===== src/rtl/branch_pc_unit.sv =====
`default_nettype none
// ============================================================================
// Module   : branch_pc_unit
// Brief    : PC sequencing and taken-branch redirect with wrong-path flush
//            and a saturating taken-branch counter.
// Revision : 1.0 - initial release
// ============================================================================
module branch_pc_unit #(
    parameter int ADDR_W      = 32,
    parameter int PC_STEP     = 4,
    parameter int RESET_PC    = 0,
    parameter int FLUSH_DEPTH = 2
) (
    input  logic              clk,
    input  logic              rst,
    input  logic              freeze,
    input  logic              brCond,
    input  logic [ADDR_W-1:0] brTarget,
    output logic [ADDR_W-1:0] pc,
    output logic              ifValid,
    output logic              flush,
    output logic              alignErr,
    output logic [15:0]       brTakenCnt
);

    localparam logic [0:0] S_RUN   = 1'b0;
    localparam logic [0:0] S_FLUSH = 1'b1;

    localparam logic [ADDR_W-1:0] c_STEP       = ADDR_W'(PC_STEP);
    localparam logic [ADDR_W-1:0] c_ALIGN_MASK = ADDR_W'(PC_STEP - 1);
    localparam logic [ADDR_W-1:0] c_RESET_PC   = ADDR_W'(RESET_PC);
    localparam logic [2:0]        c_FLUSH_INIT = 3'(FLUSH_DEPTH - 1);
    localparam logic [15:0]       c_CNT_MAX    = 16'hFFFF;

    logic [0:0]        r_state;
    logic [2:0]        r_flushCnt;
    logic [ADDR_W-1:0] r_pc;
    logic              r_ifValid;
    logic              r_flush;
    logic              r_alignErr;
    logic [15:0]       r_brTakenCnt;

    logic [ADDR_W-1:0] w_pcNext;
    logic [ADDR_W-1:0] w_targetAligned;
    logic              w_misaligned;

    // Sequential wrap past the top of the address space is intentional.
    assign w_pcNext        = r_pc + c_STEP;
    assign w_targetAligned = brTarget & ~c_ALIGN_MASK;
    assign w_misaligned    = |(brTarget & c_ALIGN_MASK);

    always_ff @(posedge clk) begin
        if (rst) begin
            r_state      <= S_RUN;
            r_flushCnt   <= 3'd0;
            r_pc         <= c_RESET_PC;
            r_ifValid    <= 1'b0;
            r_flush      <= 1'b0;
            r_alignErr   <= 1'b0;
            r_brTakenCnt <= 16'd0;
        end else begin
            r_alignErr <= 1'b0;
            if (r_state == S_RUN) begin
                // A taken branch redirects even while the pipeline is frozen.
                if (brCond) begin
                    r_pc       <= w_targetAligned;
                    r_alignErr <= w_misaligned;
                    r_flush    <= 1'b1;
                    r_ifValid  <= 1'b0;
                    r_flushCnt <= c_FLUSH_INIT;
                    r_state    <= S_FLUSH;
                    if (r_brTakenCnt != c_CNT_MAX) begin
                        r_brTakenCnt <= r_brTakenCnt + 16'd1;
                    end
                end else begin
                    r_flush   <= 1'b0;
                    r_ifValid <= 1'b1;
                    if (!freeze) begin
                        r_pc <= w_pcNext;
                    end
                end
            end else begin
                // brCond here belongs to a squashed instruction and is ignored.
                if (!freeze) begin
                    r_pc <= w_pcNext;
                    if (r_flushCnt == 3'd0) begin
                        r_state   <= S_RUN;
                        r_flush   <= 1'b0;
                        r_ifValid <= 1'b1;
                    end else begin
                        r_flushCnt <= r_flushCnt - 3'd1;
                    end
                end
            end
        end
    end

    assign pc         = r_pc;
    assign ifValid    = r_ifValid;
    assign flush      = r_flush;
    assign alignErr   = r_alignErr;
    assign brTakenCnt = r_brTakenCnt;

endmodule
`default_nettype wire

===== config.mk =====
export PLATFORM = asap7
export DESIGN_NAME = branch_pc_unit
export DESIGN_NICKNAME = d
export VERILOG_FILES = /design/src/rtl/branch_pc_unit.sv
export SDC_FILE = /design/constraint.sdc
export NUM_CORES = 1
export LEC_CHECK = 0
export ABC_AREA = 1
export BUFFER_PORTS_ARGS = -buffer_cell BUFx2_ASAP7_75t_R
export CORE_MARGIN = 1
export CORE_UTILIZATION = 45
export CORNER = TC
export DETAILED_ROUTE_END_ITERATION = 6
export GPL_TIMING_DRIVEN = 0
export HOLD_SLACK_MARGIN = 10.0
export PLACE_DENSITY = 0.75
export SYNTH_ARGS = -nofsm -noshare
export SYNTH_HDL_FRONTEND = slang
export SYNTH_SLANG_ARGS = --single-unit

===== constraint.sdc =====
# times in ps, capacitances in fF
create_clock -name clk -period 380 [get_ports clk]
set_clock_uncertainty 5 [all_clocks]
set_input_delay 114 -clock clk [delete_from_list [all_inputs] [get_ports clk]]
set_output_delay 114 -clock clk [all_outputs]
set_load 5 [all_outputs]

==> results of run 1 <==
-- where the power goes --
part	leakage [nW]	total, mW	internal [mW]	switching, mW
sequential	11.8	0.184	0.175	0.00983
clock	0.801	0.0830	0.0268	0.0561
combinational	36.0	0.0785	0.0297	0.0488
total	48.6	0.346	0.231	0.115
-- registers in the layout (all words and copies together) (netlist names) --
| register | cells |
|---|---|
| pc | 30 |
| brTakenCnt | 16 |
| r_flushCnt | 3 |
| alignErr | 1 |
| flush | 1 |
| ifValid | 1 |
| r_state | 1 |
-- stage by stage --
stage               std cells  total power, mW  setup slack (ps)  cell area [um^2]
finish                    585            0.346              58.8              58.3
global route              585            0.356              51.2              58.3
CTS                       585            0.348              57.6              58.3
detailed placement        577            0.271              33.9              57.6
global placement          577            0.270              32.9              57.6
floorplan                 419            0.249              70.5              49.4
-- final cells by class --
class	instances	area (um^2)
clock buffer	6	0.569
inverter	75	3.56
buffer	12	0.977
sequential	53	15.5
timing repair buffer	82	5.98
fill	596	48.6
tap	76	2.22
tie	2	0.0875
clock inverter	2	0.146
multi-input combinational	277	29.3
-- cells by family (layout without fill, tap and decap cells) --
| family | after synthesis | count (layout) |
|---|---|---|
| AOI/OAI and AO/OA | 94 | 94 |
| and+or+nand+nor | 172 | 172 |
| buffers and inverters | 87 | 177 |
| xor gates and xnor gates | 11 | 11 |
| other | 1 | 2 |
| DFF | 53 | 53 |
-- cells in the final DEF, fill, tap and decap left out, drive strengths merged --
| cell | Yosys | final |
|---|---|---|
| AO32 | 5 | 5 |
| NOR2 | 61 | 61 |
| AND3 | 16 | 16 |
| AOI21 | 23 | 23 |
| TIELO | 1 | 2 |
| OA21 | 7 | 7 |
| AND4 | 2 | 2 |
| NOR3 | 2 | 2 |
| OAI22 | 2 | 2 |
| AND2 | 15 | 15 |
| NAND2 | 61 | 61 |
| OAI21 | 36 | 36 |
| BUF | 12 | 100 |
| DFFHQN | 53 | 53 |
| XOR2 | 11 | 11 |
| INV | 75 | 77 |
| AO31 | 1 | 1 |
| AOI211 | 3 | 3 |
| AO21 | 14 | 14 |
| NAND3 | 10 | 10 |
| OR3 | 5 | 5 |
| AO22 | 3 | 3 |
-- routing by layer --
layer,vias up,global-route usage (%)
M1,1491,-
M2,1915,17.9
M3,204,15.5
M4,65,2.64
M5,0,3.33
M6,0,0
M7,-,0
-- worst max-delay path by stage --
stage	startpoint	endpoint	slack [ps]	cells past startpoint
floorplan	freeze	pc[17]$_SDFF_PP0_	70	8
global placement	brCond	brTakenCnt[13]$_SDFFE_PP0P_	33	8
detailed placement	brCond	brTakenCnt[13]$_SDFFE_PP0P_	34	8
CTS	pc[21]$_SDFF_PP0_	pc[21]	58	2
global route	pc[21]$_SDFF_PP0_	pc[21]	51	2
finish	pc[21]$_SDFF_PP0_	pc[21]	59	2
-- worst max-delay path, stage by stage (launching register included) --
cell and delay, ps:
DFFHQNx1 77, INVx1 30, BUFx2 35
==> results.sh, run 1 <==
export IMPL_grt_pass1_vias=3558
export IMPL_clk_path_buf_depth=2
export IMPL_cts_setup_buffers=0
export IMPL_setup_viol=0
export IMPL_timing_slew_headroom_pct=64.7
export IMPL_status="completed"
export IMPL_route_m4_wl_um=93
export IMPL_seq_area_frac_synth_pct=31.3
export IMPL_ios=87
export IMPL_hpwlAfterDp_um=811
export IMPL_drive_gt1_share_pct=30.1
export IMPL_path_class="reg2out"
export IMPL_vias=3675
export IMPL_rows=38
export IMPL_highest_layer="M5"
export IMPL_wl_m2_um=372
export IMPL_worstPathRequired_ps=261
export IMPL_synth_seq_cells=53
export IMPL_critPathCaptureType="output pin"
export IMPL_max_freq_mhz=3110
export IMPL_hold_viol=0
export IMPL_hold_buffers=0
export IMPL_r2r_slack_ps=82
export IMPL_routed_wl_m3_um=457
export IMPL_die_area_um2=156
export IMPL_synth_most_common_cell="INVx1"
export IMPL_viasPerCell=6.28
export IMPL_setup_tns_ps=0
export IMPL_cts_inserted_buffers=5
export IMPL_drt_wl_total_um=981
export IMPL_hold_path_end="r_flushCnt[2]$_SDFFE_PP0P_"
export IMPL_finalWeightedCongestion=0.529
export IMPL_synth_comb_area_leader="simple AND/OR/NAND/NOR gates"
export IMPL_drt_iter0_markers=40
export IMPL_start_util_pct=46.2
export IMPL_netlist_top_cells_count="69 x INVx1, 57 x NAND2x1, 56 x NOR2x1, 53 x DFFHQNx1, 36 x OAI21x1"
export IMPL_drc=0
export IMPL_min_delay_start="r_flushCnt[2]$_SDFFE_PP0P_"
export IMPL_ys_async_sr_fraction_pct=0
export IMPL_layout_nets=544
export IMPL_clk_pin_slew_ps=50
export IMPL_root_buffer="BUFx2"
export IMPL_drv_cap=0
export IMPL_synth_cells=418
export IMPL_vdd_drop_max_mv=2.06
export IMPL_dr_pass1_iters=3
export IMPL_io_buffers=82
export IMPL_worst_slew_pin_slew_ps=113
export IMPL_post_route_util_pct=54.6
export IMPL_htreeDepth=2
export IMPL_cts_sinks=53
export IMPL_synth_xor_area_share_pct=3.57
export IMPL_r2r_cells=7
export IMPL_p_per_area_mw_per_mm2=5930
export IMPL_syn_cell_area_um2=49.4
export IMPL_worstHoldPathCells=1
export IMPL_grt_max_degree=17
export IMPL_cts_resized=0
export IMPL_area_delta_synth_final_pct=18.1
export IMPL_die_w_um=12.5
export IMPL_cp_start_kind="flop"
export IMPL_holdWs_ps=48.9
export IMPL_synth_flop_cell="DFFHQNx1"
export IMPL_hold_class="reg2reg"
export IMPL_syn_avg_cell_area_um2=0.118
export IMPL_ys_types=32
export IMPL_crit_fanout=4
export IMPL_synth_compound_area_share_pct=22.0
export IMPL_finalCriticalPeriod_ps=321
export IMPL_yosysTopAreaCellShare_pct=31.3
export IMPL_fp_coreArea_um2=107
export IMPL_yosys_area_share_adder_pct=0
export IMPL_rr_startpoint="r_state$_SDFF_PP0_"
export IMPL_overflow=0
export IMPL_globalRouteTotalUtil_pct=8.03
export IMPL_synthTopCellsByArea="DFFHQNx1 31%, NAND2x1 10%, NOR2x1 9.9%"
export IMPL_cp_arrival_ps=202
export IMPL_antenna_left=0
export IMPL_rsz0062_at_grt="false"
export IMPL_yosysTopAreaCell="DFFHQNx1"
export IMPL_period_share_pct=84.5
export IMPL_r2r_end="brTakenCnt[13]$_SDFFE_PP0P_"
export IMPL_cts_tree="done"
export IMPL_clk_latency_ps=61
export IMPL_yosysWarnings=1
export IMPL_die_h_um=12.5
export IMPL_power_leakage_nw=48.6
export IMPL_post_drt_wl_per_cell_um=1.68
export IMPL_grt_pass1_wl_um=1600
export IMPL_yosys_area_share_simple_pct=33.9
export IMPL_diodes=0
export IMPL_drv_slew=0
Power figures use the tool's default switching activity.
==> run 2, diff against run 1 <==
- ABC_AREA: 1 -> 0
- PLACE_DENSITY: 0.75 -> 0.79
- clock period: 380 -> 285 ps (I/O delays scaled with it)
==> run 2 against run 1 <==
  * The flow now finishes with violations (negative setup slack)
  * Sequential power grew 32%
  * Sequential share of layout area grew 1.4 points
  * Register-to-register slack lost 83 ps
  * Design area shrank 5.1%
  * First-iteration DRC count grew to 2.9 times the previous value
  * Non-clock buffer count grew 40
  * Hold slack lost 18 ps
  * Die area shrank 12%
==> results.sh, run 2 <==
export IMPL_synth_cells=337
export IMPL_critPathCaptureType="flop"
export IMPL_globalRouteTotalUtil_pct=8.44
export IMPL_swShare_pct=28.8
export IMPL_fp_coreArea_um2=91.3
export IMPL_p_per_area_mw_per_mm2=8820
export IMPL_drv_cap=0
export IMPL_antenna_left=0
export IMPL_timing_slew_headroom_pct=71.0
export IMPL_largest_reg_flops=30
export IMPL_die_w_um=11.7
export IMPL_setup_viol=1
export IMPL_clk_pin_slew_ps=51
export IMPL_ys_types=34
export IMPL_diodes=0
export IMPL_start_util_pct=46.7
export IMPL_io_buffers=82
export IMPL_viasPerCell=6.77
export IMPL_vias=3590
export IMPL_grt_max_degree=18
export IMPL_finalCriticalPeriod_ps=286
export IMPL_cts_tree="done"
export IMPL_clk_latency_ps=60
export IMPL_drc=0
export IMPL_layout_nets=495
export IMPL_status="finished, violations left"
export IMPL_overflow=0
export IMPL_power_leakage_nw=52.7
export IMPL_drv_slew=0
export IMPL_cp_common_cell="OR4x1"
export IMPL_layout_setup_ws_ps=-0.773
export IMPL_final_common_cell="BUFx2"
export IMPL_yosysWarnings=1
export IMPL_ys_async_sr_fraction_pct=0
export IMPL_worstPathCellList="OR5x1, BUFx3, OR4x1, OR4x1, AOI21x1"
export IMPL_cp_start_kind="flop"
export IMPL_period_share_pct=100
export IMPL_cp_buffers_inverters=1
export IMPL_yosysTopAreaCell="DFFHQNx1"
export IMPL_cts_sinks=53
export IMPL_synth_most_common_cell="INVx1"
export IMPL_p_comb_share_pct=20.5
export IMPL_grt_pass1_wl_um=1530
export IMPL_sequentialPowerShare_pct=49.8
export IMPL_post_drt_wl_per_cell_um=1.85
export IMPL_drt_wl_total_um=980
export IMPL_syn_cell_area_um2=42.6
export IMPL_crit_slowest_cell="DFFHQNx1"
export IMPL_holdWs_ps=31.2
export IMPL_post_route_util_pct=60.6
export IMPL_worstSetupStartpoint="brTakenCnt[7]$_SDFFE_PP0P_"
export IMPL_root_buffer="BUFx2"
export IMPL_area_delta_synth_final_pct=29.9
export IMPL_dr_pass1_iters=4
export IMPL_rows=35
export IMPL_drive_gt1_share_pct=43.0
export IMPL_grt_pass1_vias=3470
export IMPL_max_freq_mhz=3500
export IMPL_cts_inserted_buffers=5
export IMPL_min_delay_start="brTarget[17]"
export IMPL_internal_power_mw=0.347
export IMPL_netlist_top_cells_count="58 x INVx1, 53 x DFFHQNx1, 19 x OAI21x1, 19 x OR3x1, 18 x AO32x1"
export IMPL_rr_startpoint="brTakenCnt[7]$_SDFFE_PP0P_"
export IMPL_hold_class="in2reg"
export IMPL_crit_path_max_incr_delay_ps=77
export IMPL_clk_path_buf_depth=2
export IMPL_finalWeightedCongestion=0.530
export IMPL_syn_avg_cell_area_um2=0.126
export IMPL_die_h_um=11.7
export IMPL_htreeDepth=2
export IMPL_yosysTopAreaCellShare_pct=36.3
export IMPL_rsz0062_at_grt="true"
export IMPL_synthTopCellsByArea="DFFHQNx1 36%, INVx1 6.0%, OAI21x1 5.2%"
export IMPL_synth_seq_cells=53
export IMPL_worst_slew_pin_slew_ps=92.7
export IMPL_hold_viol=0
export IMPL_switching_power_mw=0.141
export IMPL_drt_iter0_markers=116
export IMPL_worstPathRequired_ps=325
export IMPL_cp_arrival_ps=325
export IMPL_path_class="reg2reg"
export IMPL_final_cell_mix="94 x BUFx2, 53 x INVx1, 53 x DFFHQNx1"
export IMPL_p_clk_share_pct=29.7
export IMPL_ios=87
export IMPL_seq_area_frac_synth_pct=36.3
export IMPL_synth_flop_cell="DFFHQNx1"
export IMPL_vdd_drop_max_mv=2.98
export IMPL_die_area_um2=138
export IMPL_violations="negative setup slack"
export IMPL_crit_fanout=5
export IMPL_cpLargestDelayFamily="simple AND/OR/NAND/NOR gates"
export IMPL_hpwlAfterDp_um=726
[run 2: cell count changes after synthesis, sizes merged, moves of 7 or more]
cell and delta:
OR4 +20, NAND3 -7, OR5 +8, INV -17, XOR2 -11, NOR2 -57, OR3 +14, OAI21 -17
BUF +8, OR2 +8, AOI21 -15, NAND2 -47, AO32 +13
[run 2: power by group through the flow]
stage,clock [mW],combinational (mW),sequential [mW]
after floorplan,0,0.0661,0.252
after detailed placement,0,0.0909,0.254
after global placement,0,0.0903,0.254
final,0.145,0.100,0.243
after global routing,0.152,0.105,0.244
after CTS,0.146,0.0962,0.243
[run 2: worst paths after layout]
check,slack (ps),to,depth (start not counted)
worst max register to register,-0.8,brTakenCnt[15]$_SDFFE_PP0P_,5
worst min register to register,48,ifValid$_SDFFE_PP0P_,1
worst min-delay path,31,pc[17]$_SDFF_PP0_,2
worst max-delay path,-0.8,brTakenCnt[15]$_SDFFE_PP0P_,5
[run 2: cell type report]
| cell class | instances | area (um^2) |
|---|---|---|
| Fill cell | 489 | 36.0 |
| Multi-Input combinational cell | 205 | 23.2 |
| Sequential cell | 53 | 15.5 |
| Timing Repair Buffer | 114 | 8.95 |
| Inverter | 58 | 2.61 |
| Tap cell | 70 | 2.04 |
| Buffer | 20 | 1.91 |
| Clock buffer | 7 | 1.01 |
| Clock inverter | 1 | 0.117 |
| Tie cell | 2 | 0.0875 |
[run 2: cells by family after synthesis]
group,share of synthesized area (%)
and+or+nand+nor,26.2
AOI/OAI and AO/OA,25.2
buffers and inverters,9.92
DFF,36.3
xor gates and xnor gates,2.26
other,0.103
[run 2: per-stage QoR]
step / total power, mW / area (um^2) / setup slack, ps / std cells / setup TNS [ps]
6_report: 0.488 / 55.3 / -0.773 / 530 / -0.773
3_3_place_gp: 0.344 / 51.1 / -39.4 / 490 / -780
5_1_grt: 0.500 / 55.3 / -2.11 / 530 / -6.55
3_5_place_dp: 0.345 / 51.1 / -40.0 / 490 / -800
2_1_floorplan: 0.319 / 43.1 / -29.1 / 338 / -364
4_1_cts: 0.485 / 54.2 / 0.957 / 518 / 0
[run 2: worst reg2reg max path, delay by kind of cell (launching register included)]
| family | cells | stage delay (ps) |
|---|---|---|
| AND/OR/NAND/NOR | 3 | 152 |
| flip-flops | 1 | 77 |
| buffers and inverters | 1 | 23 |
| AO/OA/AOI/OAI | 1 | 14 |
[run 2: per-layer routing]
| layer | wire length, um | track usage, % |
|---|---|---|
| M7 | 0 | 0 |
| M6 | 0 | 0 |
| M2 | 350 | 17.7 |
| M5 | 54 | 2.89 |
| M3 | 476 | 17.5 |
| M4 | 99 | 2.88 |
[run 2: what timing repair did]
| action | CTS | global route |
|---|---|---|
| hold buffers | 0 | 0 |
| pin swaps | 5 | 4 |
| gates cloned | 0 | 1 |
| hold endpoints to repair | 0 | 0 |
| gates resized for setup | 7 | 9 |
| endpoints found under the setup margin | 30 | 21 |
| setup buffers | 20 | 11 |
